Note: the PDK is modified. The flow below ran on ASAP7 with modified .lib files, in which the cells' delays, pin capacitances and power were randomly rescaled. The results are therefore not those of the original ASAP7. The other PDK files (.lef, .gds, wire RC) are unchanged.

===== src/rtl/hazard_stall_unit_if.sv =====
// Decode-stage hazard/stall bundle between the ID stage and hazard_stall_unit.
// The master drives the decoded ID instruction and stall sources; the slave returns the controls.
interface hazard_stall_unit_if;

    logic [15:0] instruction_in;
    logic        ReadingRs_in;
    logic        ReadingRt_in;
    logic        RegWrite_in;
    logic [2:0]  WriteReg_in;
    logic        MemToReg_in;
    logic        BranchingOrJumping_in;
    logic        instructionMemoryStall_in;
    logic        dataMemoryStall_in;

    logic        stall;
    logic        pc_en;
    logic        ifid_en;
    logic        idex_en;
    logic        flush_ifid;

    modport master (
        output instruction_in,
        output ReadingRs_in,
        output ReadingRt_in,
        output RegWrite_in,
        output WriteReg_in,
        output MemToReg_in,
        output BranchingOrJumping_in,
        output instructionMemoryStall_in,
        output dataMemoryStall_in,
        input  stall,
        input  pc_en,
        input  ifid_en,
        input  idex_en,
        input  flush_ifid
    );

    modport slave (
        input  instruction_in,
        input  ReadingRs_in,
        input  ReadingRt_in,
        input  RegWrite_in,
        input  WriteReg_in,
        input  MemToReg_in,
        input  BranchingOrJumping_in,
        input  instructionMemoryStall_in,
        input  dataMemoryStall_in,
        output stall,
        output pc_en,
        output ifid_en,
        output idex_en,
        output flush_ifid
    );

endinterface


===== src/rtl/hazard_stall_unit.sv =====
// Decode-stage hazard and stall controller: two-slot scoreboard of in-flight writers (EX, MEM)
// plus a branch-resolution wait FSM, producing bubble and pipeline-register enables.
module hazard_stall_unit #(
    parameter bit          FWD_EN    = 1'b1,
    parameter int unsigned BR_CYCLES = 2
) (
    input logic                clk,
    input logic                rst,
    hazard_stall_unit_if.slave hs
);

    typedef enum logic [0:0] {
        StRun,
        StBrWait
    } state_e;

    typedef struct packed {
        logic       valid;
        logic [2:0] rd;
        logic       load;
    } slot_t;

    localparam logic [2:0] BrCount = 3'(BR_CYCLES);

    state_e     state_q, state_d;
    logic [2:0] cnt_q, cnt_d;
    slot_t      s0_q, s0_d;
    slot_t      s1_q, s1_d;

    logic [2:0] rs;
    logic [2:0] rt;
    logic       match0;
    logic       match1;
    logic       hazard;
    logic       last_wait;

    logic       stall;
    logic       pc_en;
    logic       ifid_en;
    logic       idex_en;
    logic       flush_ifid;

    assign rs = hs.instruction_in[10:8];
    assign rt = hs.instruction_in[7:5];

    assign match0 = s0_q.valid & ((hs.ReadingRs_in & (s0_q.rd == rs)) |
                                  (hs.ReadingRt_in & (s0_q.rd == rt)));
    assign match1 = s1_q.valid & ((hs.ReadingRs_in & (s1_q.rd == rs)) |
                                  (hs.ReadingRt_in & (s1_q.rd == rt)));

    // With forwarding only a load still in EX cannot be bypassed in time.
    assign hazard = FWD_EN ? (match0 & s0_q.load) : (match0 | match1);

    // Treat a zero count as final too, so the FSM can never wrap and wait forever.
    assign last_wait = (cnt_q <= 3'd1);

    always_comb begin
        stall      = 1'b0;
        pc_en      = 1'b1;
        ifid_en    = 1'b1;
        idex_en    = 1'b1;
        flush_ifid = 1'b0;
        state_d    = state_q;
        cnt_d      = cnt_q;

        if (hs.dataMemoryStall_in) begin
            pc_en   = 1'b0;
            ifid_en = 1'b0;
            idex_en = 1'b0;
        end else if (state_q == StBrWait) begin
            stall      = 1'b1;
            flush_ifid = 1'b1;
            pc_en      = last_wait;
            cnt_d      = cnt_q - 3'd1;
            if (last_wait) begin
                state_d = StRun;
            end
        end else if (hs.instructionMemoryStall_in) begin
            stall = 1'b1;
            pc_en = 1'b0;
        end else if (hazard) begin
            stall   = 1'b1;
            pc_en   = 1'b0;
            ifid_en = 1'b0;
        end else if (hs.BranchingOrJumping_in) begin
            state_d = StBrWait;
            cnt_d   = BrCount;
        end
    end

    // A bubble enters EX as an invalid writer; a frozen cycle holds everything.
    always_comb begin
        s0_d = s0_q;
        s1_d = s1_q;
        if (!hs.dataMemoryStall_in) begin
            s1_d = s0_q;
            s0_d = '{valid: hs.RegWrite_in & ~stall,
                     rd:    hs.WriteReg_in,
                     load:  hs.MemToReg_in};
        end
    end

    always_ff @(posedge clk or negedge rst) begin
        if (!rst) begin
            state_q <= StRun;
            cnt_q   <= 3'd0;
            s0_q    <= '0;
            s1_q    <= '0;
        end else begin
            state_q <= state_d;
            cnt_q   <= cnt_d;
            s0_q    <= s0_d;
            s1_q    <= s1_d;
        end
    end

    assign hs.stall      = stall;
    assign hs.pc_en      = pc_en;
    assign hs.ifid_en    = ifid_en;
    assign hs.idex_en    = idex_en;
    assign hs.flush_ifid = flush_ifid;

    logic unused_bits;
    assign unused_bits = ^{hs.instruction_in[15:11], hs.instruction_in[4:0], s1_q.load};

endmodule

===== src/flat_wrapper.sv =====
// flat-port wrapper written by rule: the top's interface ports become plain ports
module hazard_stall_unit_flat 
#(
    parameter bit          FWD_EN    = 1'b1,
    parameter int unsigned BR_CYCLES = 2
)
  (clk, rst, hs_instruction_in, hs_ReadingRs_in, hs_ReadingRt_in, hs_RegWrite_in, hs_WriteReg_in, hs_MemToReg_in, hs_BranchingOrJumping_in, hs_instructionMemoryStall_in, hs_dataMemoryStall_in, hs_stall, hs_pc_en, hs_ifid_en, hs_idex_en, hs_flush_ifid);
  hazard_stall_unit_if hs_i ();
  input logic clk;
  input logic rst;
  input wire logic [$bits(hs_i.instruction_in)-1:0] hs_instruction_in;
  input wire logic [$bits(hs_i.ReadingRs_in)-1:0] hs_ReadingRs_in;
  input wire logic [$bits(hs_i.ReadingRt_in)-1:0] hs_ReadingRt_in;
  input wire logic [$bits(hs_i.RegWrite_in)-1:0] hs_RegWrite_in;
  input wire logic [$bits(hs_i.WriteReg_in)-1:0] hs_WriteReg_in;
  input wire logic [$bits(hs_i.MemToReg_in)-1:0] hs_MemToReg_in;
  input wire logic [$bits(hs_i.BranchingOrJumping_in)-1:0] hs_BranchingOrJumping_in;
  input wire logic [$bits(hs_i.instructionMemoryStall_in)-1:0] hs_instructionMemoryStall_in;
  input wire logic [$bits(hs_i.dataMemoryStall_in)-1:0] hs_dataMemoryStall_in;
  output wire logic [$bits(hs_i.stall)-1:0] hs_stall;
  output wire logic [$bits(hs_i.pc_en)-1:0] hs_pc_en;
  output wire logic [$bits(hs_i.ifid_en)-1:0] hs_ifid_en;
  output wire logic [$bits(hs_i.idex_en)-1:0] hs_idex_en;
  output wire logic [$bits(hs_i.flush_ifid)-1:0] hs_flush_ifid;
  assign hs_i.instruction_in = hs_instruction_in;
  assign hs_i.ReadingRs_in = hs_ReadingRs_in;
  assign hs_i.ReadingRt_in = hs_ReadingRt_in;
  assign hs_i.RegWrite_in = hs_RegWrite_in;
  assign hs_i.WriteReg_in = hs_WriteReg_in;
  assign hs_i.MemToReg_in = hs_MemToReg_in;
  assign hs_i.BranchingOrJumping_in = hs_BranchingOrJumping_in;
  assign hs_i.instructionMemoryStall_in = hs_instructionMemoryStall_in;
  assign hs_i.dataMemoryStall_in = hs_dataMemoryStall_in;
  assign hs_stall = hs_i.stall;
  assign hs_pc_en = hs_i.pc_en;
  assign hs_ifid_en = hs_i.ifid_en;
  assign hs_idex_en = hs_i.idex_en;
  assign hs_flush_ifid = hs_i.flush_ifid;
  hazard_stall_unit #(.FWD_EN(FWD_EN), .BR_CYCLES(BR_CYCLES)) u_core (.clk(clk), .rst(rst), .hs(hs_i));
endmodule

===== config.mk =====
export PLATFORM = asap7
export DESIGN_NAME = hazard_stall_unit_flat
export DESIGN_NICKNAME = d
export VERILOG_FILES = /design/src/rtl/hazard_stall_unit_if.sv /design/src/rtl/hazard_stall_unit.sv /design/src/flat_wrapper.sv
export SDC_FILE = /design/constraint.sdc
export NUM_CORES = 1
export LEC_CHECK = 0
export BC_NLDM_LIB_FILES = /design/modified/asap7sc7p5t_AO_RVT_FF_nldm_211120.lib /design/modified/asap7sc7p5t_INVBUF_RVT_FF_nldm_220122.lib /design/modified/asap7sc7p5t_OA_RVT_FF_nldm_211120.lib /design/modified/asap7sc7p5t_SIMPLE_RVT_FF_nldm_211120.lib /design/modified/asap7sc7p5t_SEQ_RVT_FF_nldm_220123.lib
export BUFFER_PORTS_ARGS = -buffer_cell BUFx2_ASAP7_75t_R
export CORE_MARGIN = 1.2
export CORE_UTILIZATION = 48
export CORNER = BC
export CTS_BUF_LIST = BUFx2_ASAP7_75t_R BUFx4_ASAP7_75t_R BUFx8_ASAP7_75t_R
export DETAILED_ROUTE_END_ITERATION = 8
export GPL_TIMING_DRIVEN = 0
export PLACE_DENSITY = 0.91
export SLEW_MARGIN = 0
export SYNTH_ARGS = -nofsm -noshare
export SYNTH_HDL_FRONTEND = slang
export SYNTH_SLANG_ARGS = --single-unit
export TNS_END_PERCENT = 30

===== constraint.sdc =====
# times in ps, capacitances in fF
create_clock -name clk -period 130 [get_ports clk]
set_input_delay 6.5 -clock clk [delete_from_list [all_inputs] [get_ports clk]]
set_output_delay 6.5 -clock clk [all_outputs]
set_load 2 [all_outputs]

===== asap7_excerpts/config.mk =====
# From asap7/config.mk (excerpt)
# The design's config.mk overrides what is set with ?=.
export DONT_USE_CELLS          = *x1p*_ASAP7* *xp*_ASAP7*
export DONT_USE_CELLS          += SDF* ICG*
export PLACE_DENSITY ?= 0.60
export MIN_ROUTING_LAYER       ?= M2
export MIN_CLK_ROUTING_LAYER   ?= M4
export MAX_ROUTING_LAYER       ?= M7

===== asap7_excerpts/tech.lef =====
# From asap7/lef/asap7_tech_1x_201209.lef (excerpt)
LAYER M1
  TYPE ROUTING ;
  DIRECTION VERTICAL ;
  PITCH 0.036 ;
  WIDTH 0.018 ;
END M1
LAYER M2
  TYPE ROUTING ;
  DIRECTION HORIZONTAL ;
  WIDTH 0.018 ;
  PITCH 0.045 0.036 ;
END M2
LAYER M3
  TYPE ROUTING ;
  DIRECTION VERTICAL ;
  PITCH 0.036 ;
  WIDTH 0.018 ;
END M3
LAYER M4
  TYPE ROUTING ;
  DIRECTION HORIZONTAL ;
  PITCH 0.048 ;
  WIDTH 0.024 ;
END M4
LAYER M5
  TYPE ROUTING ;
  DIRECTION VERTICAL ;
  PITCH 0.048 ;
  WIDTH 0.024 ;
END M5
LAYER M6
  TYPE ROUTING ;
  DIRECTION HORIZONTAL ;
  PITCH 0.064 ;
  WIDTH 0.032 ;
END M6
LAYER M7
  TYPE ROUTING ;
  DIRECTION VERTICAL ;
  PITCH 0.064 ;
  WIDTH 0.032 ;
  TYPE ROUTING ;
  DIRECTION VERTICAL ;
END M7
# From asap7/lef/asap7sc7p5t_28_R_1x_220121a.lef (excerpt)
SITE asap7sc7p5t
  CLASS CORE ;
  SIZE 0.054 BY 0.270 ;
END asap7sc7p5t

===== asap7_excerpts/setRC.tcl =====
# From asap7/setRC.tcl (excerpt)
# Resistance in kohm and capacitance in fF, per um of wire. Final timing uses extracted values instead.
set_layer_rc -layer M2 -resistance 4.62311E-02 -capacitance 1.84542E-01
set_layer_rc -layer M3 -resistance 3.63251E-02 -capacitance 1.53955E-01
set_layer_rc -layer M4 -resistance 2.03083E-02 -capacitance 1.89434E-01
set_layer_rc -layer M5 -resistance 1.93005E-02 -capacitance 1.71593E-01
set_layer_rc -layer M6 -resistance 1.18619E-02 -capacitance 1.76146E-01
set_layer_rc -layer M7 -resistance 1.25311E-02 -capacitance 1.47030E-01
set_wire_rc -signal -resistance 3.23151E-02 -capacitance 1.73323E-01
set_wire_rc -clock -resistance 5.13971E-02 -capacitance 1.44549E-01

===== asap7_excerpts/modified/cells.lib =====
/* modified .lib: these are not the original PDK's values */
/* An excerpt, not the whole library; the values are the modified ones that the flow read. It holds,
   for a selection of cell families, the type with the most instances after synthesis (run 1). It
   also covers part of the worst setup path after layout (run 1). Delay tables are given for some
   arcs of that path, cut to the rows and columns near its slews and loads. Further tables are
   examples, with their first few index points only. Units and nominal conditions, the same in each
   file, are given once. Other cells, attributes and tables are omitted. */
/* /design/modified/asap7sc7p5t_AO_RVT_FF_nldm_211120.lib (modified) */
library (asap7sc7p5t_AO_RVT_FF_nldm_211120) {
  delay_model : table_lookup;
  capacitive_load_unit (1,ff);
  leakage_power_unit : "1pW";
  time_unit : "1ps";
  voltage_unit : "1V";
  input_threshold_pct_fall : 50;
  input_threshold_pct_rise : 50;
  nom_voltage : 0.77;
  output_threshold_pct_fall : 50;
  output_threshold_pct_rise : 50;
  slew_lower_threshold_pct_fall : 10;
  slew_lower_threshold_pct_rise : 10;
  slew_upper_threshold_pct_fall : 90;
  slew_upper_threshold_pct_rise : 90;
  lu_table_template (delay_template_7x7_x1) {
    variable_1 : input_net_transition;
    variable_2 : total_output_net_capacitance;
  }
  power_lut_template (power_template_7x7_x1) {
    variable_1 : input_transition_time;
    variable_2 : total_output_net_capacitance;
  }
  cell (AO21x1_ASAP7_75t_R) {
    area : 0.08748;
    leakage_power () {
      value : 91.8569;
    }
    pin (Y) {
      direction : output;
      function : "(A1 * A2) + (B)";
      timing () {
        related_pin : "A1";
        timing_sense : positive_unate;
        timing_type : combinational;
        cell_rise (delay_template_7x7_x1) {
          index_1 ("5, 10, 20");
          index_2 ("0.72, 1.44");
          values ( \
            "6.39886, 7.57931", \
            "6.85448, 8.03686", \
            "7.60885, 8.81286" \
          );
        }
      }
      internal_power () {
        related_pin : "B";
        when : "(!A1 * !A2)";
        rise_power (power_template_7x7_x1) {
          index_1 ("5, 10");
          index_2 ("0.72, 1.44");
          values ( \
            "0.137019, 0.143465", \
            "0.13044, 0.135744" \
          );
        }
      }
    }
    pin (A1) {
      direction : input;
      capacitance : 0.923812;
    }
    pin (A2) {
      direction : input;
      capacitance : 0.944918;
    }
    pin (B) {
      direction : input;
      capacitance : 0.94535;
    }
  }
}
/* /design/modified/asap7sc7p5t_INVBUF_RVT_FF_nldm_220122.lib (modified) */
library (asap7sc7p5t_INVBUF_RVT_FF_nldm_211120) {
  lu_table_template (delay_template_7x7_x1) {
    variable_1 : input_net_transition;
    variable_2 : total_output_net_capacitance;
  }
  cell (BUFx3_ASAP7_75t_R) {
    area : 0.08748;
    pin (Y) {
      direction : output;
      function : "A";
      timing () {
        related_pin : "A";
        timing_sense : positive_unate;
        timing_type : combinational;
        cell_fall (delay_template_7x7_x1) {
          index_1 ("5, 10");
          index_2 ("1.44, 2.88, 5.76");
          values ( \
            "11.5665, 13.0964, 15.677", \
            "13.0997, 14.6308, 17.2049" \
          );
        }
      }
    }
    pin (A) {
      direction : input;
      capacitance : 0.728189;
    }
  }
  cell (BUFx6f_ASAP7_75t_R) {
    area : 0.1458;
    leakage_power () {
      value : 172.214;
    }
    pin (Y) {
      direction : output;
      function : "A";
    }
    pin (A) {
      direction : input;
      capacitance : 1.39982;
    }
  }
  cell (INVx1_ASAP7_75t_R) {
    area : 0.04374;
    leakage_power () {
      value : 26.7453;
    }
    pin (Y) {
      direction : output;
      function : "!A";
      timing () {
        related_pin : "A";
        timing_sense : negative_unate;
        timing_type : combinational;
        cell_rise (delay_template_7x7_x1) {
          index_1 ("5, 10");
          index_2 ("0.72, 1.44");
          values ( \
            "2.88291, 3.9791", \
            "3.70332, 4.91255" \
          );
        }
      }
    }
    pin (A) {
      direction : input;
      capacitance : 0.731576;
    }
  }
}
/* /design/modified/asap7sc7p5t_OA_RVT_FF_nldm_211120.lib (modified) */
library (asap7sc7p5t_OA_RVT_FF_nldm_211120) {
  lu_table_template (delay_template_7x7_x1) {
    variable_1 : input_net_transition;
    variable_2 : total_output_net_capacitance;
  }
  cell (OA211x2_ASAP7_75t_R) {
    area : 0.11664;
    pin (Y) {
      direction : output;
      function : "(A1 * B * C) + (A2 * B * C)";
      timing () {
        related_pin : "A2";
        timing_sense : positive_unate;
        timing_type : combinational;
        cell_rise (delay_template_7x7_x1) {
          index_1 ("5, 10");
          index_2 ("5.76, 11.52");
          values ( \
            "25.5204, 33.4863", \
            "26.6426, 34.6127" \
          );
        }
      }
    }
    pin (A1) {
      direction : input;
      capacitance : 0.568224;
    }
    pin (A2) {
      direction : input;
      capacitance : 0.59894;
    }
    pin (B) {
      direction : input;
      capacitance : 0.458868;
    }
    pin (C) {
      direction : input;
      capacitance : 0.469624;
    }
  }
  cell (OAI21x1_ASAP7_75t_R) {
    area : 0.11664;
    leakage_power () {
      value : 67.7652;
    }
    pin (Y) {
      direction : output;
      function : "(!A1 * !A2) + (!B)";
    }
    pin (A1) {
      direction : input;
      capacitance : 1.30117;
    }
    pin (A2) {
      direction : input;
      capacitance : 1.13287;
    }
    pin (B) {
      direction : input;
      capacitance : 1.44783;
    }
  }
}
/* /design/modified/asap7sc7p5t_SIMPLE_RVT_FF_nldm_211120.lib (modified) */
library (asap7sc7p5t_SIMPLE_RVT_FF_nldm_250407) {
  lu_table_template (delay_template_7x7) {
    variable_1 : input_net_transition;
    variable_2 : total_output_net_capacitance;
  }
  power_lut_template (power_template_7x7) {
    variable_1 : input_transition_time;
    variable_2 : total_output_net_capacitance;
  }
  cell (AND2x2_ASAP7_75t_R) {
    area : 0.08748;
    cell_leakage_power : 116.065;
    leakage_power () {
      value : 116.065;
    }
    pin (Y) {
      direction : output;
      function : "(A * B)";
    }
    pin (A) {
      direction : input;
      capacitance : 0.650356;
    }
    pin (B) {
      direction : input;
      capacitance : 0.663563;
    }
  }
  cell (AND4x1_ASAP7_75t_R) {
    area : 0.10206;
    pin (Y) {
      direction : output;
      function : "(A * B * C * D)";
      timing () {
        related_pin : "D";
        timing_sense : positive_unate;
        timing_type : combinational;
        cell_rise (delay_template_7x7) {
          index_1 ("5, 10, 20");
          index_2 ("0.72, 1.44");
          values ( \
            "11.632, 13.191", \
            "11.9543, 13.5119", \
            "12.516, 14.0733" \
          );
        }
      }
    }
    pin (A) {
      direction : input;
      capacitance : 0.756228;
    }
    pin (B) {
      direction : input;
      capacitance : 0.705938;
    }
    pin (C) {
      direction : input;
      capacitance : 0.703928;
    }
    pin (D) {
      direction : input;
      capacitance : 0.724564;
    }
  }
  cell (NAND2x1_ASAP7_75t_R) {
    area : 0.08748;
    cell_leakage_power : 51.8462;
    leakage_power () {
      value : 51.8462;
    }
    pin (Y) {
      direction : output;
      function : "(!A) + (!B)";
      timing () {
        related_pin : "A";
        timing_sense : negative_unate;
        timing_type : combinational;
        cell_rise (delay_template_7x7) {
          index_1 ("5, 10, 20");
          index_2 ("0.72, 1.44");
          values ( \
            "7.67739, 9.65963", \
            "9.30004, 11.2941", \
            "12.1714, 14.544" \
          );
        }
      }
    }
    pin (A) {
      direction : input;
      capacitance : 1.55373;
    }
    pin (B) {
      direction : input;
      capacitance : 1.55599;
    }
  }
  cell (NOR2x1_ASAP7_75t_R) {
    area : 0.08748;
    cell_leakage_power : 35.3221;
    leakage_power () {
      value : 35.3221;
    }
    pin (Y) {
      direction : output;
      function : "(!A * !B)";
    }
    pin (A) {
      direction : input;
      capacitance : 1.59058;
    }
    pin (B) {
      direction : input;
      capacitance : 1.61212;
    }
  }
  cell (NOR3x2_ASAP7_75t_R) {
    area : 0.2916;
    pin (Y) {
      direction : output;
      function : "(!A * !B * !C)";
      timing () {
        related_pin : "A";
        timing_sense : negative_unate;
        timing_type : combinational;
        cell_fall (delay_template_7x7) {
          index_1 ("20, 40");
          index_2 ("1.44, 2.88");
          values ( \
            "5.43213, 6.77054", \
            "6.82147, 8.55182" \
          );
        }
      }
    }
    pin (A) {
      direction : input;
      capacitance : 4.23469;
    }
    pin (B) {
      direction : input;
      capacitance : 4.13974;
    }
    pin (C) {
      direction : input;
      capacitance : 3.84254;
    }
  }
  cell (OR3x1_ASAP7_75t_R) {
    area : 0.08748;
    cell_leakage_power : 73.5348;
    leakage_power () {
      value : 73.5348;
    }
    pin (Y) {
      direction : output;
      function : "(A) + (B) + (C)";
      timing () {
        related_pin : "A";
        timing_sense : positive_unate;
        timing_type : combinational;
        cell_rise (delay_template_7x7) {
          index_1 ("5, 10, 20");
          index_2 ("0.72, 1.44");
          values ( \
            "6.09117, 7.36032", \
            "6.94924, 8.21999", \
            "8.1213, 9.41035" \
          );
        }
      }
    }
    pin (A) {
      direction : input;
      capacitance : 0.980543;
    }
    pin (B) {
      direction : input;
      capacitance : 0.919781;
    }
    pin (C) {
      direction : input;
      capacitance : 0.969402;
    }
  }
  cell (TIEHIx1_ASAP7_75t_R) {
    area : 0.04374;
    cell_leakage_power : 0.614041;
    leakage_power () {
      value : 0.614041;
    }
    pin (H) {
      direction : output;
      function : "1";
    }
  }
  cell (XOR2x2_ASAP7_75t_R) {
    area : 0.16038;
    cell_leakage_power : 152.988;
    leakage_power () {
      value : 152.988;
    }
    pin (Y) {
      direction : output;
      function : "(A * !B) + (!A * B)";
      timing () {
        related_pin : "A";
        timing_sense : non_unate;
        timing_type : combinational;
        cell_rise (delay_template_7x7) {
          index_1 ("10, 20");
          index_2 ("1.44, 2.88");
          values ( \
            "12.9801, 14.3483", \
            "14.3284, 15.6977" \
          );
        }
      }
      internal_power () {
        related_pin : "B";
        rise_power (power_template_7x7) {
          index_1 ("5, 10");
          index_2 ("1.44, 2.88, 5.76");
          values ( \
            "1.7984, 1.81718, 1.84817", \
            "1.78137, 1.80395, 1.82847" \
          );
        }
      }
    }
    pin (A) {
      direction : input;
      capacitance : 1.37424;
    }
    pin (B) {
      direction : input;
      capacitance : 1.4928;
    }
  }
}
/* /design/modified/asap7sc7p5t_SEQ_RVT_FF_nldm_220123.lib (modified) */
library (asap7sc7p5t_SEQ_RVT_FF_nldm_220123) {
  lu_table_template (delay_template_7x7) {
    variable_1 : input_net_transition;
    variable_2 : total_output_net_capacitance;
  }
  power_lut_template (passive_power_template_7x1) {
    variable_1 : input_transition_time;
  }
  cell (DFFASRHQNx1_ASAP7_75t_R) {
    area : 0.37908;
    leakage_power () {
      value : 226.898;
    }
    pin (QN) {
      direction : output;
      function : "IQN";
      timing () {
        related_pin : "CLK";
        timing_sense : non_unate;
        timing_type : rising_edge;
        cell_fall (delay_template_7x7) {
          index_1 ("10, 20");
          index_2 ("2.88, 5.76, 11.52");
          values ( \
            "26.562, 31.8587, 40.4031", \
            "28.1045, 33.4015, 41.9444" \
          );
        }
      }
    }
    pin (CLK) {
      direction : input;
      capacitance : 0.548436;
      internal_power () {
        when : "(!D * !RESETN * !SETN * !QN)";
        rise_power (passive_power_template_7x1) {
          index_1 ("5, 10");
          values ( \
            "0.36126, 0.356033" \
          );
        }
      }
    }
    pin (D) {
      direction : input;
      capacitance : 0.679538;
    }
    pin (RESETN) {
      direction : input;
      capacitance : 0.875171;
    }
    pin (SETN) {
      direction : input;
      capacitance : 1.26926;
    }
    ff (IQN,IQNN) {
      clear : "!SETN";
      clocked_on : "CLK";
      next_state : "!D";
      preset : "!RESETN";
    }
  }
}

The following results are with the modified .lib, not the original.
=== Word-level counts from Yosys, hierarchy flattened ===
Cells that the tools add are included.

* Register bits after elaboration: 9
* Bits of input ports: 28
* Output and inout port bits: 5
* Logic and storage cells: 44

* Add/subtract/negate cells: 1
* Magnitude comparators: 1
* Equal/unequal tests: 4
* Muxes and demuxes: 23
* Bitwise operators: 8
* Reduce and logical (&&, ||, !) cells: 2

{| class="wikitable"
|+ Operators with widths
! kind !! count
|-
| 1-bit two-way mux || 19
|-
| 3-bit two-way mux || 4
|-
| 3-bit == test || 2
|-
| 1-bit bitwise AND || 5
|-
| 2-bit by 1-bit inequality test with 1-bit output, second input constant || 2
|-
| 4-bit AND reduction || 1
|-
| 3-bit by 1-bit <= comparator with 1-bit output, second input constant || 1
|-
| 3-bit by 1-bit subtractor with 3-bit output, second input constant || 1
|-
| 1-bit inverter || 2
|-
| 2-bit nonzero test || 1
|-
| 1-bit bitwise OR || 1
|}

=== Longest topological paths before layout ===
Gate-level depths: netlist (run 1).

* Depth in word-level cells: 11
* Gate-level depth with buffers: 6
* Gate-level depth less buffers: 5

=== Least setup slack after synthesis (run 1) ===
Ideal clock, no wire load.

* Path type: flip-flop to output port
* Start: register u_core.s0_q[2] (netlist name)
* End: output port hs_pc_en
* Arrival: 109.3 ps
* Setup slack: 14.2 ps
* Stages on the path, launching flop included: 7
* Buffers on the path: 1
* Path through: DFFASRHQNx1 XOR2x2 AND4x1 OA211x2 BUFx6f NOR3x2 OA21x2

* Cells in the longest elaborated chain, start to end: 9
* Elaborated cells on any way between the ends: 11
* Those cells by class: 2 x eq/ne; 4 x mux; 5 x bitwise

{| class="wikitable"
|+ Ends and longest elaborated chain
! element !! RTL line !! RTL
|-
| from (decl) || hazard_stall_unit.sv:27 || <nowiki>slot_t s0_q, s0_d;</nowiki>
|-
| from (signal assigned) || hazard_stall_unit.sv:107 || <nowiki>s0_q <= '0;</nowiki>
|-
| from (signal assigned) || hazard_stall_unit.sv:112 || <nowiki>s0_q <= s0_d;</nowiki>
|-
| 3-bit == test (on tied branches) || hazard_stall_unit.sv:46, hazard_stall_unit.sv:47 ||
|-
| 1-bit bitwise AND (on tied branches) || hazard_stall_unit.sv:46, hazard_stall_unit.sv:47 ||
|-
| 1-bit bitwise OR * || hazard_stall_unit.sv:46 || <nowiki>assign match0 = s0_q.valid & ((hs.ReadingRs_in & (s0_q.rd == rs)) |</nowiki>
|-
| 1-bit bitwise AND * || hazard_stall_unit.sv:46 ||
|-
| 1-bit bitwise AND * || hazard_stall_unit.sv:52 || <nowiki>assign hazard = FWD_EN ? (match0 & s0_q.load) : (match0 | match1);</nowiki>
|-
| 1-bit two-way mux * || hazard_stall_unit.sv:81 || <nowiki>end else if (hazard) begin</nowiki>
|-
| 1-bit two-way mux * || hazard_stall_unit.sv:78 || <nowiki>end else if (hs.instructionMemoryStall_in) begin</nowiki>
|-
| 1-bit two-way mux * || hazard_stall_unit.sv:70 || <nowiki>end else if (state_q == StBrWait) begin</nowiki>
|-
| 1-bit two-way mux * || hazard_stall_unit.sv:66 || <nowiki>if (hs.dataMemoryStall_in) begin</nowiki>
|-
| to (decl) || flat_wrapper.sv:21 || <nowiki>output wire logic [$bits(hs_i.pc_en)-1:0] hs_pc_en;</nowiki>
|}

Mark *: on every way between the ends. The rest lies on a longest branch, timed or not.

=== Worst setup path in the final report (run 1) ===
Ends and elaborated chain as after synthesis.

=== The excerpt's cells in the synthesized netlist (run 1) ===
{| class="wikitable"
|+ Cells by type
! cell type !! count !! area (um2)
|-
| DFFASRHQNx1 || 9 || 3.412
|-
| INVx1 || 9 || 0.394
|-
| XOR2x2 || 6 || 0.962
|-
| AO21x1 || 5 || 0.437
|-
| AND2x2 || 4 || 0.350
|-
| NAND2x1 || 4 || 0.350
|-
| OAI21x1 || 3 || 0.350
|-
| AND4x1 || 2 || 0.204
|-
| NOR2x1 || 2 || 0.175
|-
| OR3x1 || 2 || 0.175
|-
| NOR3x2 || 1 || 0.292
|-
| BUFx6f || 1 || 0.146
|-
| OA211x2 || 1 || 0.117
|-
| BUFx3 || 1 || 0.087
|-
| TIEHIx1 || 1 || 0.044
|-
| types not in the excerpt (8) || 13 || 1.312
|-
| total || 64 || 8.806
|}

=== Worst setup path after layout (run 1), arc by arc ===
Loads are pin plus wire capacitance. Wire resistance can move a delay away from a plain table lookup.

* Path type: flip-flop to output port
* Clock arrival at the launching flip-flop: 27.5 ps

{| class="wikitable"
|+ Arcs
! cell type !! arc !! transitions !! input wire delay (ps) !! slew at the input (ps) !! output load (fF) !! cell delay (ps) !! output arrival (ps)
|-
| DFFASRHQNx1 || CLK to QN || rise to fall || 0.0 || 13.3 || 3.98 || 28.9 || 56.4
|-
| XOR2x2 || A to Y || fall to rise || 0.3 || 18.7 || 1.06 || 13.8 || 70.5
|-
| AND4x1 || D to Y || rise to rise || 0.1 || 4.1 || 1.02 || 12.2 || 82.7
|-
| OA211x2 || A2 to Y || rise to rise || 0.1 || 6.6 || 5.94 || 25.9 || 108.8
|-
| NOR3x2 || A to Y || rise to fall || 0.5 || 22.8 || 2.29 || 6.4 || 115.7
|-
| OA21x2 || A1 to Y || fall to fall || 0.1 || 9.5 || 0.74 || 16.1 || 131.9
|-
| BUFx3 || A to Y || fall to fall || 0.0 || 6.0 || 2.21 || 12.6 || 144.5
|}

* Arrival: 144.8 ps
* Required time: 123.5 ps
* Setup slack: -21.3 ps

The following results are with the modified .lib, not the original.
==> results.ini, run 1 <==
[place]
placed_area_um2 = 11.6
place_congestion = 0.470
io_buffers = 21
place_hpwl_um = 148
dp_slack_ps = -1.69

[yosys]
netlist_instances = 64
yosysSeqAreaShare_pct = 38.7
async_flop_share_pct = 100
syn_area_um2 = 8.81
yosys-top-cells-area = DFFASRHQNx1 (39%), XOR2x2 (11%), AO21x1 (5.0%)
synthFlopType = DFFASRHQNx1
yosysWarnings = 1
synth.top_cell.area_share_pct = 38.7
synth_seq_cells = 9
syn-mean-instance-area_um2 = 0.138
synth_cell_type_count = 23
yosys.area.top_type = DFFASRHQNx1

[layout]
postLayoutCellArea_um2 = 12.9
drive_gt1_share_pct = 51.8
regArea_um2 = 3.41
multi_input_area_um2 = 4.67
utilization_pct = 75.6
layout_common_cells = BUFx2 (31), INVx1 (9), DFFASRHQNx1 (9), TIEHIx1 (9), BUFx3 (8)
layout_commonest_cell = BUFx2
layout.nets = 139
n_antenna_cell = 0
syn_to_final_growth_pct = 46.5
fillCellCount = 83

[timing]
max_slew.worst_pin.slew_ps = 28.3
fin_crit_sh_pct = 116
rsz0062_at_grt = true
final-setup-viol-count = 3
timing.setup.tns_ps = -56.3
final_max_slew_viol_count = 0
hold_viol = 0
slew_headroom_pct = 91.2
max_freq_mhz = 6610
period_needed_ps = 151
layout_setup_ws_ps = -21.3
finClkSkew_ps = 2.20

[detailed_routing]
vias = 730
drt_iter0_drc = 17
wl_m3_um = 108
wl_m2_um = 59
detail_route.wl_per_cell_um = 1.41
routed_via_density = 5.21
ant_nets = 0
wl_m4_um = 14
routed_wl_um = 197
drcViolationCount = 0
first_pass_iters = 3

[grt]
grt.overflow.total = 0
grt_usage_pct = 6.10
grt_pass1_wl_um = 330
grt_pass1_vias = 788
grt_max_degree = 11

[critical_path]
path_class = reg -> out
path_delay_family = compound AO/OA/AOI/OAI gates
worstPathCellList = XOR2x2 -> AND4x1 -> OA211x2 -> NOR3x2 -> OA21x2 -> BUFx3
critPathCaptureType = output port
cp_max_fo = 3
path_buf_inv = 1
critical_path_arrival_ps = 145
cp_data_required_time_ps = 124
slowest_delay_ps = 29
crit_path_start_kind = flop
cpMaxStageDelayCell = DFFASRHQNx1

[clock_network]
cts.clk_slew.worst_paths_ps = 13
numCtsBuffers = 3
cts_sinks = 9
htree_levels = 1
cts_root_buf = BUFx2
clock_latency_ps = 27
cts_tree = built
cts_buffer_depth = 2

[power]
worst_ir_drop_vdd_uv = 10700
power.density_nw_per_um2 = 43700
p_leak_uw = 0.00624
total_power_uw = 563

[floorplanning]
core_um2 = 17.1
die_y_um = 6.68
rows = 15
boundaryPins = 33
initial_utilization_pct = 51.6
dieArea_um2 = 44.7
fp.dieW_um = 6.68

[run_status]
violations = negative setup slack
outcome = finished with violations

[flow_run]
drv_cap = 0

[hold_path]
hp-class = in -> reg

[stage by stage]
step	instances	hold slack (ps)
6_report	140	1.56
5_1_grt	140	0.851
4_1_cts	140	0.856
3_5_place_dp	123	17.9
3_3_place_gp	123	17.8
2_1_floorplan	72	-2.80
[final timing paths]
| kind | from | end | slack, ps | depth (start not counted) |
|---|---|---|---|---|
| worst max-delay path | u_core.s0_q[2]$_DFFE_PN0N_ | hs_pc_en | -21 | 6 |
| max in group asynchronous | rst | u_core.cnt_q[0]$_DFFE_PN0P_ | 113 | 3 |
| min in group asynchronous | rst | u_core.s0_q[2]$_DFFE_PN0N_ | 8 | 3 |
| worst max register to register | u_core.s0_q[2]$_DFFE_PN0N_ | u_core.cnt_q[0]$_DFFE_PN0P_ | 0.5 | 6 |
| worst min register to register | u_core.cnt_q[1]$_DFFE_PN0P_ | u_core.cnt_q[1]$_DFFE_PN0P_ | 25 | 1 |
| worst min-delay path | hs_MemToReg_in | u_core.s0_q[0]$_DFFE_PN0N_ | 2 | 3 |
[state kept, by name (all words and copies together) (netlist names)]
register and cells:
u_core.cnt_q 3, u_core.s0_q 5, u_core.state_q 1
[power by group]
part	internal, uW	switching (uW)	leakage [uW]
combinational	169	114	0.00489
clock	56.6	37.5	0.000115
sequential	143	43.5	0.00124
total	368	195	0.00624
[kinds of logic after synthesis]
logic type | synth area share [%]
flops | 38.7
buf+inv | 7.78
other cells | 0.497
xor+xnor | 10.9
compound gates | 18.2
simple gates | 23.8
[layout make-up]
class / count / share of cell area (%)
inverters: 10 / 3.50
clock buffers: 4 / 2.26
multi-input cells: 42 / 36.2
plain buffers: 1 / 0.678
repair buffers: 35 / 21.1
tie cells: 9 / 3.05
flip-flops and latches: 9 / 26.4
well taps: 30 / 6.78
[synthesized netlist by cell type (2+ instances only)]
cell         instances
AND2x2               4
AND3x1               4
AND4x1               2
AO21x1               5
AO22x1               2
AOI21x1              2
DFFASRHQNx1          9
INVx1                9
NAND2x1              4
NOR2x1               2
OAI21x1              3
OR3x1                2
XOR2x2               6
[routing by layer]
metal	part of all wire [%]	vias up	global-route usage, %
M1	-	291	-
M2	30	383	9.30
M3	55	41	14.2
M4	7.1	15	2.33
M5	7.1	0	3.79
M6	0	0	0
M7	0	-	0
[worst min-delay path: cells and delay by family]
family	cells	cell delay (ps)
buffers and inverters	2	22
AOI/OAI and AO/OA	1	7
[timing repair]
item                                   4_1_cts  5_1_grt
setup buffers                                5        0
endpoints found under the hold margin       15        0
gates resized for setup                      3        0
pin swaps                                    2        0
hold buffers                                 9        0
setup endpoints to repair                    3        5
No activity file was read; power rests on OpenSTA's default activity.
==> inputs of run 2 (changes only) <==
PLACE_DENSITY = 0.83   (was 0.91)
The following results are with the modified .lib, not the original.
==> run 2 against run 1 <==
- the run still ends with negative setup slack unresolved
- fmax increased by 0.45%
- cell count grew 0.71%
- global-route usage decreased by 0.54 points
- non-clock buffer count up 1
- design area rose by 0.45%
- register-to-register slack better by 2 ps
- die area is the same
- first-iteration DRC count decreased by 35%
- sequential share of layout area shrank 0.12 points
- worst setup slack improved by 0.67 ps
- via count fell by 2.5%
- critical endpoint unchanged
- largest cell class unchanged
==> results.ini, run 2 (same netlist as run 1, synthesis figures left out) <==
[timing]
slew_headroom_pct = 90.3  ; -0.82 points
max_freq_mhz = 6640  ; +0.45%
period_needed_ps = 151  ; -0.672 ps
timing.setup.tns_ps = -54.0  ; +2.31 ps
fin_crit_sh_pct = 116  ; -0.52 points
final-setup-viol-count = 3  ; unchanged
layout_setup_ws_ps = -20.6  ; +0.672 ps
hold_viol = 0  ; unchanged
final_max_slew_viol_count = 0  ; unchanged
rsz0062_at_grt = true
max_slew.worst_pin.slew_ps = 30.9  ; +2.64 ps
finClkSkew_ps = 1.59  ; -0.611 ps

[clock_network]
htree_levels = 1  ; unchanged
cts_buffer_depth = 2  ; unchanged
cts_tree = built
clock_latency_ps = 28  ; about the same
cts_sinks = 9  ; unchanged
cts_root_buf = BUFx2
cts.clk_slew.worst_paths_ps = 14  ; about the same
numCtsBuffers = 3  ; unchanged

[detailed_routing]
wl_m4_um = 19  ; +36%
routed_via_density = 5.05  ; -3.2%
ant_nets = 0  ; unchanged
detail_route.wl_per_cell_um = 1.23  ; -12%
drt_iter0_drc = 11  ; -6
vias = 712  ; -2.5%
wl_m2_um = 61  ; +3.4%
routed_wl_um = 174  ; -12%
first_pass_iters = 2  ; -1
wl_m3_um = 77  ; -29%
drcViolationCount = 0  ; unchanged

[run_status]
violations = negative setup slack
outcome = finished with violations

[hold_path]
hold_start = hs_instructionMemoryStall_in
min_path_cells = 3  ; unchanged
hp-class = in -> reg
hold_path_end = u_core.state_q$_DFFE_PN0N_

[critical_path]
ff2ff_path_depth = 6  ; unchanged
path_class = reg -> out
cp_max_fo = 3  ; unchanged
cp_data_required_time_ps = 124  ; about the same
reg2reg_to = u_core.state_q$_DFFE_PN0N_
critPathCaptureType = output port
crit_path_start_kind = flop
regToRegStartpoint = u_core.s0_q[3]$_DFFE_PN0N_
critical_path_arrival_ps = 144  ; about the same
r2r_slack_ps = 2  ; +2 ps

[grt]
grt_max_degree = 11  ; unchanged
grt_usage_pct = 5.56  ; -0.54 points
grt_pass1_wl_um = 307  ; -7.0%
grt_pass1_vias = 768  ; -2.5%
grt.overflow.total = 0  ; unchanged

[layout]
layout_commonest_cell = BUFx2
instances_no_fill = 141  ; +0.71%
layout_common_cells = BUFx2 (31), INVx1 (9), DFFASRHQNx1 (9), TIEHIx1 (9), BUFx3 (8)
utilization_pct = 76.0  ; +0.34 points
largest_register_ffs = 5  ; unchanged
regMostFlops = u_core.s0_q
top_regs = u_core.s0_q: 5 flops, u_core.cnt_q: 3 flops, u_core.state_q: 1 flops
drive_gt1_share_pct = 52.3  ; +0.43 points
fillCellCount = 91  ; +9.6%
syn_to_final_growth_pct = 47.2
layout.nets = 140  ; +0.72%
n_antenna_cell = 0  ; unchanged

[floorplanning]
dieArea_um2 = 44.7  ; unchanged
core_um2 = 17.1  ; unchanged
initial_utilization_pct = 51.6  ; unchanged
fp.dieW_um = 6.68  ; unchanged
rows = 15  ; unchanged
boundaryPins = 33  ; unchanged
die_y_um = 6.68  ; unchanged

[place]
place_hpwl_um = 141  ; -4.9%
dp.cells = 123  ; unchanged
place_congestion = 0.496  ; +5.5%
io_buffers = 21  ; unchanged
dp_slack_ps = -0.299  ; +1.39 ps

[power]
p_leak_uw = 0.00626  ; +0.43%
combPwrFrac_pct = 50.7  ; +0.4 points
p_sw_share_pct = 35.5  ; +0.91 points
switching_power_uw = 197  ; +1.2%
total_power_uw = 555  ; -1.4%
p_seq_share_pct = 33.3  ; +0.3 points
power_frac_clock_pct = 16.0  ; -0.7 points
p_int_uw = 358  ; -2.8%
power.density_nw_per_um2 = 42800  ; -1.9%
worst_ir_drop_vdd_uv = 10000  ; -6.3%

[flow_run]
drv_cap = 0  ; unchanged

[run 2: area by class of cell]
cell class                      instances  area (um2)  area share (%)
Multi-Input combinational cell         42        4.67            36.0
Sequential cell                         9        3.41            26.3
Timing Repair Buffer                   36        2.80            21.6
Tap cell                               30       0.875            6.75
Inverter                               10       0.452            3.49
Tie cell                                9       0.394            3.04
Clock buffer                            3       0.219            1.69
Buffer                                  1      0.0875           0.675
Clock inverter                          1      0.0583           0.450
[run 2: power groups by stage]
stage,logic (uW),registers (uW),clock network [uW]
after global routing,292,188,94.6
final,282,185,89.1
after CTS,282,185,89.1
after global placement,244,187,0
after floorplan,201,184,0
after detailed placement,246,188,0
[run 2: worst max-delay path by stage]
| stage | cells past startpoint | start | endpoint | slack, ps |
|---|---|---|---|---|
| floorplan | 6 | u_core.s0_q[2]$_DFFE_PN0N_ | hs_pc_en | 14 |
| global placement | 7 | u_core.s0_q[2]$_DFFE_PN0N_ | hs_pc_en | -0.2 |
| detailed placement | 7 | u_core.s0_q[2]$_DFFE_PN0N_ | hs_pc_en | -0.3 |
| CTS | 6 | u_core.s0_q[2]$_DFFE_PN0N_ | hs_pc_en | -20 |
| global route | 6 | u_core.s0_q[2]$_DFFE_PN0N_ | hs_pc_en | -26 |
| finish | 6 | u_core.s0_q[2]$_DFFE_PN0N_ | hs_pc_en | -21 |
[run 2: critical path: stages, from the launching register on]
cell         delay (ps)
DFFASRHQNx1          29
XOR2x2               13
AND4x1               11
OA211x2              26
NOR3x2                6
OA21x2               16
BUFx3                13
[run 2: repair_timing]
action | in CTS | in global routing
setup buffers | 5 | 0
setup endpoints to repair | 3 | 4
hold buffers | 10 | 0
hold endpoints to repair | 15 | 0
pin swaps | 7 | 4
resized for setup | 3 | 0
[run 2: stage by stage]
stage	area, um2	hold slack, ps
2_1_floorplan	9.16	-2.80
3_3_place_gp	11.6	18.0
3_5_place_dp	11.6	18.0
4_1_cts	13.0	1.83
5_1_grt	13.0	1.60
6_report	13.0	2.10
[run 2: routing by layer]
layer  global-route usage (%)  share of wire (%)  up-vias
M1                          -                  -      293
M2                       11.2                 35      370
M3                       10.1                 44       34
M4                       2.72                 11       15
M5                       3.59                9.2        0
M6                          0                  0        0
M7                          0                  0        -
==> inputs of run 3 (changes only) <==
ABC_AREA = 1   (was default)
CORE_UTILIZATION = 49   (was 48)
The following results are with the modified .lib, not the original.
==> run 3 against run 2 <==
- the run still ends with negative setup slack unresolved
- register-to-register slack improved by 25 ps
- global-route usage rose by 0.57 points
- first-iteration DRC count rose by 64%
- die area rose by 3.9%
- fmax rose by 15%
- hold slack improved by 2.9 ps
- utilization rose by 3.9 points
- largest cell class unchanged
- largest power group unchanged
==> results.ini, run 3 <==
[detailed_routing]
drcViolationCount = 0  ; unchanged
routed_wl_um = 196  ; +13%
first_pass_iters = 2  ; unchanged
detail_route.wl_per_cell_um = 1.26  ; +2.5%
vias = 783  ; +10%
drt_iter0_drc = 18  ; +7
routed_via_density = 5.05  ; about the same
ant_nets = 0  ; unchanged

[timing]
max_slew.worst_pin.slew_ps = 30.0  ; -0.870 ps
rsz0062_at_grt = true
fin_crit_sh_pct = 101  ; -15 points
period_needed_ps = 131  ; -19.4 ps
max_freq_mhz = 7620  ; +15%
hold_viol = 0  ; unchanged
layout_setup_ws_ps = -1.17  ; +19.4 ps
final-setup-viol-count = 2  ; -1
finClkSkew_ps = 1.42  ; -0.166 ps
slew_headroom_pct = 90.6  ; +0.27 points
final_max_slew_viol_count = 0  ; unchanged

[yosys]
netlist_instances = 75  ; +17%
yosys-top-cells-area = DFFASRHQNx1 (36%), NOR2x1 (14%), XNOR2x2 (10%)
syn-mean-instance-area_um2 = 0.127  ; -7.6%
synth.most_common_cell = NOR2x1
yosys-top-cells-count = NOR2x1 (15), INVx1 (12), DFFASRHQNx1 (9)
yosys.area_share.simple_pct = 26.5  ; +2.6 points
synth_cell_type_count = 17  ; -26%
syn_area_um2 = 9.54  ; +8.3%
yosys.area.top_type = DFFASRHQNx1
synthAdderAreaFrac_pct = 0  ; unchanged
yosysSeqAreaShare_pct = 35.8  ; -3.0 points
synthFlopType = DFFASRHQNx1
synth.top_cell.area_share_pct = 35.8  ; -3.0 points
synth_compound_area_share_pct = 17.0  ; -1.2 points
synth_seq_cells = 9  ; unchanged
synth_xor_area_share_pct = 11.8  ; +0.85 points
synth_comb_area_leader = simple AND/OR/NAND/NOR gates
yosysWarnings = 1  ; unchanged
async_flop_share_pct = 100  ; unchanged

[grt]
grt_usage_pct = 6.13  ; +0.57 points
grt_max_degree = 11  ; unchanged
grt_pass1_wl_um = 326  ; +6.2%
grt_pass1_vias = 791  ; +3.0%
grt.overflow.total = 0  ; unchanged

[layout]
largest_register_ffs = 5  ; unchanged
syn_to_final_growth_pct = 46.6
layout.nets = 154  ; +10%
layout_commonest_cell = BUFx2
regArea_um2 = 3.41  ; unchanged
postLayoutCellArea_um2 = 14.0  ; +7.9%
regMostFlops = u_core.s0_q
fillCellCount = 86  ; -5.5%
drive_gt1_share_pct = 49.6  ; -2.7 points
top_regs = u_core.s0_q: 5 flops, u_core.cnt_q: 3 flops, u_core.state_q: 1 flops
layout_common_cells = BUFx2 (35), NOR2x1 (15), INVx1 (12)
n_antenna_cell = 0  ; unchanged
multi_input_area_um2 = 5.26  ; +13%

[run_status]
violations = negative setup slack
outcome = finished with violations

[critical_path]
cp_data_required_time_ps = 124  ; about the same
worstPathCellList = XNOR2x2 -> NOR2x1 -> AND2x2 -> INVx2 -> AO21x1 -> AND2x4 -> AO21x1 -> BUFx3
crit_path_start_kind = flop
critPathCaptureType = output port
crit_top_cell = AO21x1
cp_max_fo = 3  ; unchanged
path_delay_family = flip-flops
critical_path_arrival_ps = 125  ; -19 ps
path_class = reg -> out
path_buf_inv = 2  ; +1
slowest_delay_ps = 28  ; about the same
cpMaxStageDelayCell = DFFASRHQNx1

[flow_run]
drv_cap = 0  ; unchanged

[clock_network]
cts.clk_slew.worst_paths_ps = 13  ; about the same
clock_latency_ps = 28  ; about the same
htree_levels = 1  ; unchanged
cts_buffer_depth = 2  ; unchanged
cts_tree = built
cts_root_buf = BUFx2
numCtsBuffers = 3  ; unchanged
cts_sinks = 9  ; unchanged

[place]
placed_area_um2 = 12.4  ; +6.9%
place_hpwl_um = 150  ; +6.1%
place_congestion = 0.451  ; -9.1%
io_buffers = 22  ; +4.8%

[floorplanning]
initial_utilization_pct = 54.5  ; +2.9 points
die_y_um = 6.81  ; +1.9%
boundaryPins = 33  ; unchanged
core_um2 = 17.5  ; +2.6%
dieArea_um2 = 46.4  ; +3.9%
rows = 15  ; unchanged
fp.dieW_um = 6.81  ; +1.9%

[power]
worst_ir_drop_vdd_uv = 16500  ; +64%
p_seq_share_pct = 28.3  ; -5.0 points
power_frac_clock_pct = 16.0  ; about the same
total_power_uw = 600  ; +8.1%
p_int_uw = 388  ; +8.3%
switching_power_uw = 212  ; +7.6%
combPwrFrac_pct = 55.8  ; +5.1 points
power.density_nw_per_um2 = 42900  ; +0.17%
p_sw_share_pct = 35.4  ; -0.14 points
p_leak_uw = 0.00668  ; +6.6%

[hold_path]
hp-class = in -> reg

## run 3: cell count changes after synthesis, sizes merged, moves of 2 or more
cell   before  now
AO21        6    8
OAI21       3    0
NAND2       4    0
XOR2        6    1
INV        10   14
AND4        2    0
AOI21       2    5
OR3         2    0
NOR2        2   17
XNOR2       0    6
## run 3: power by group through the flow
| stage | Clock, uW | Sequential, uW | Combinational, uW |
|---|---|---|---|
| final | 95.8 | 170 | 335 |
| after global routing | 102 | 172 | 349 |
| after CTS | 94.9 | 170 | 326 |
| after detailed placement | 0 | 173 | 307 |
| after global placement | 0 | 173 | 303 |
| after floorplan | 0 | 170 | 261 |
## run 3: tightest hold or removal path: stages
cell	delay, ps
BUFx2	15
INVx2	7
NOR2x1	4
AO21x1	6
## run 3: timing repair
item                       in CTS  in global routing
setup endpoints to repair       3                  3
resized for setup               3                  2
pin swaps                       8                  1
setup buffers                   3                  1
hold buffers                    8                  4
gates cloned                    0                  0
hold endpoints to repair       14                  4
## run 3: through the flow
| step | std cells | TNS [ps] | setup slack (ps) | util, % | hold WS (ps) |
|---|---|---|---|---|---|
| 2_1_floorplan | 83 | 0 | 40.1 | - | -2.80 |
| 3_3_place_gp | 135 | 0 | 25.3 | 70.7 | 18.0 |
| 3_5_place_dp | 135 | 0 | 24.7 | 70.7 | 18.0 |
| 4_1_cts | 150 | 0 | 0.135 | 77.4 | 0.450 |
| 5_1_grt | 155 | -15.7 | -6.25 | 79.9 | 4.95 |
| 6_report | 155 | -1.27 | -1.17 | 79.9 | 5.04 |
## run 3: metal layers
| metal | wire (um) | track usage, % | vias up |
|---|---|---|---|
| M5 | 17 | 4.11 | 0 |
| M3 | 97 | 12.5 | 56 |
| M6 | 0 | 0 | 0 |
| M4 | 25 | 3.90 | 18 |
| M2 | 55 | 9.78 | 390 |
| M1 | - | - | 319 |
| M7 | 0 | 0 | - |
## run 3: kinds of logic (layout without fill, tap and decap cells)
| kind of cell | count (synthesis) | count (layout) |
|---|---|---|
| DFF | 9 | 9 |
| AOI/OAI and AO/OA | 16 | 16 |
| and+or+nand+nor | 26 | 26 |
| xor gates and xnor gates | 7 | 7 |
| other | 1 | 9 |
| buffers and inverters | 16 | 58 |
## run 3: final cells by class
class / instances / area share, %
Multi-Input combinational cell: 49 / 37.6
Timing Repair Buffer: 38 / 21.0
Tap cell: 30 / 6.26
Tie cell: 9 / 2.82
Inverter: 14 / 4.59
Buffer: 2 / 1.25
Sequential cell: 9 / 24.4
Clock buffer: 4 / 2.09
## run 3: path summary, 6_finish.rpt
| kind | start | end | slack, ps | cells after the start |
|---|---|---|---|---|
| min in group asynchronous | rst | u_core.cnt_q[0]$_DFFE_PN0P_ | 7 | 3 |
| hold reg to reg | u_core.cnt_q[0]$_DFFE_PN0P_ | u_core.cnt_q[0]$_DFFE_PN0P_ | 29 | 2 |
| hold / removal | hs_dataMemoryStall_in | u_core.s0_q[1]$_DFFE_PN0N_ | 5 | 4 |
| setup reg to reg | u_core.s0_q[3]$_DFFE_PN0N_ | u_core.s0_q[4]$_DFFE_PN0N_ | 27 | 9 |
| max in group asynchronous | rst | u_core.s0_q[2]$_DFFE_PN0N_ | 114 | 3 |
| setup / recovery | u_core.s0_q[2]$_DFFE_PN0N_ | hs_pc_en | -1 | 8 |
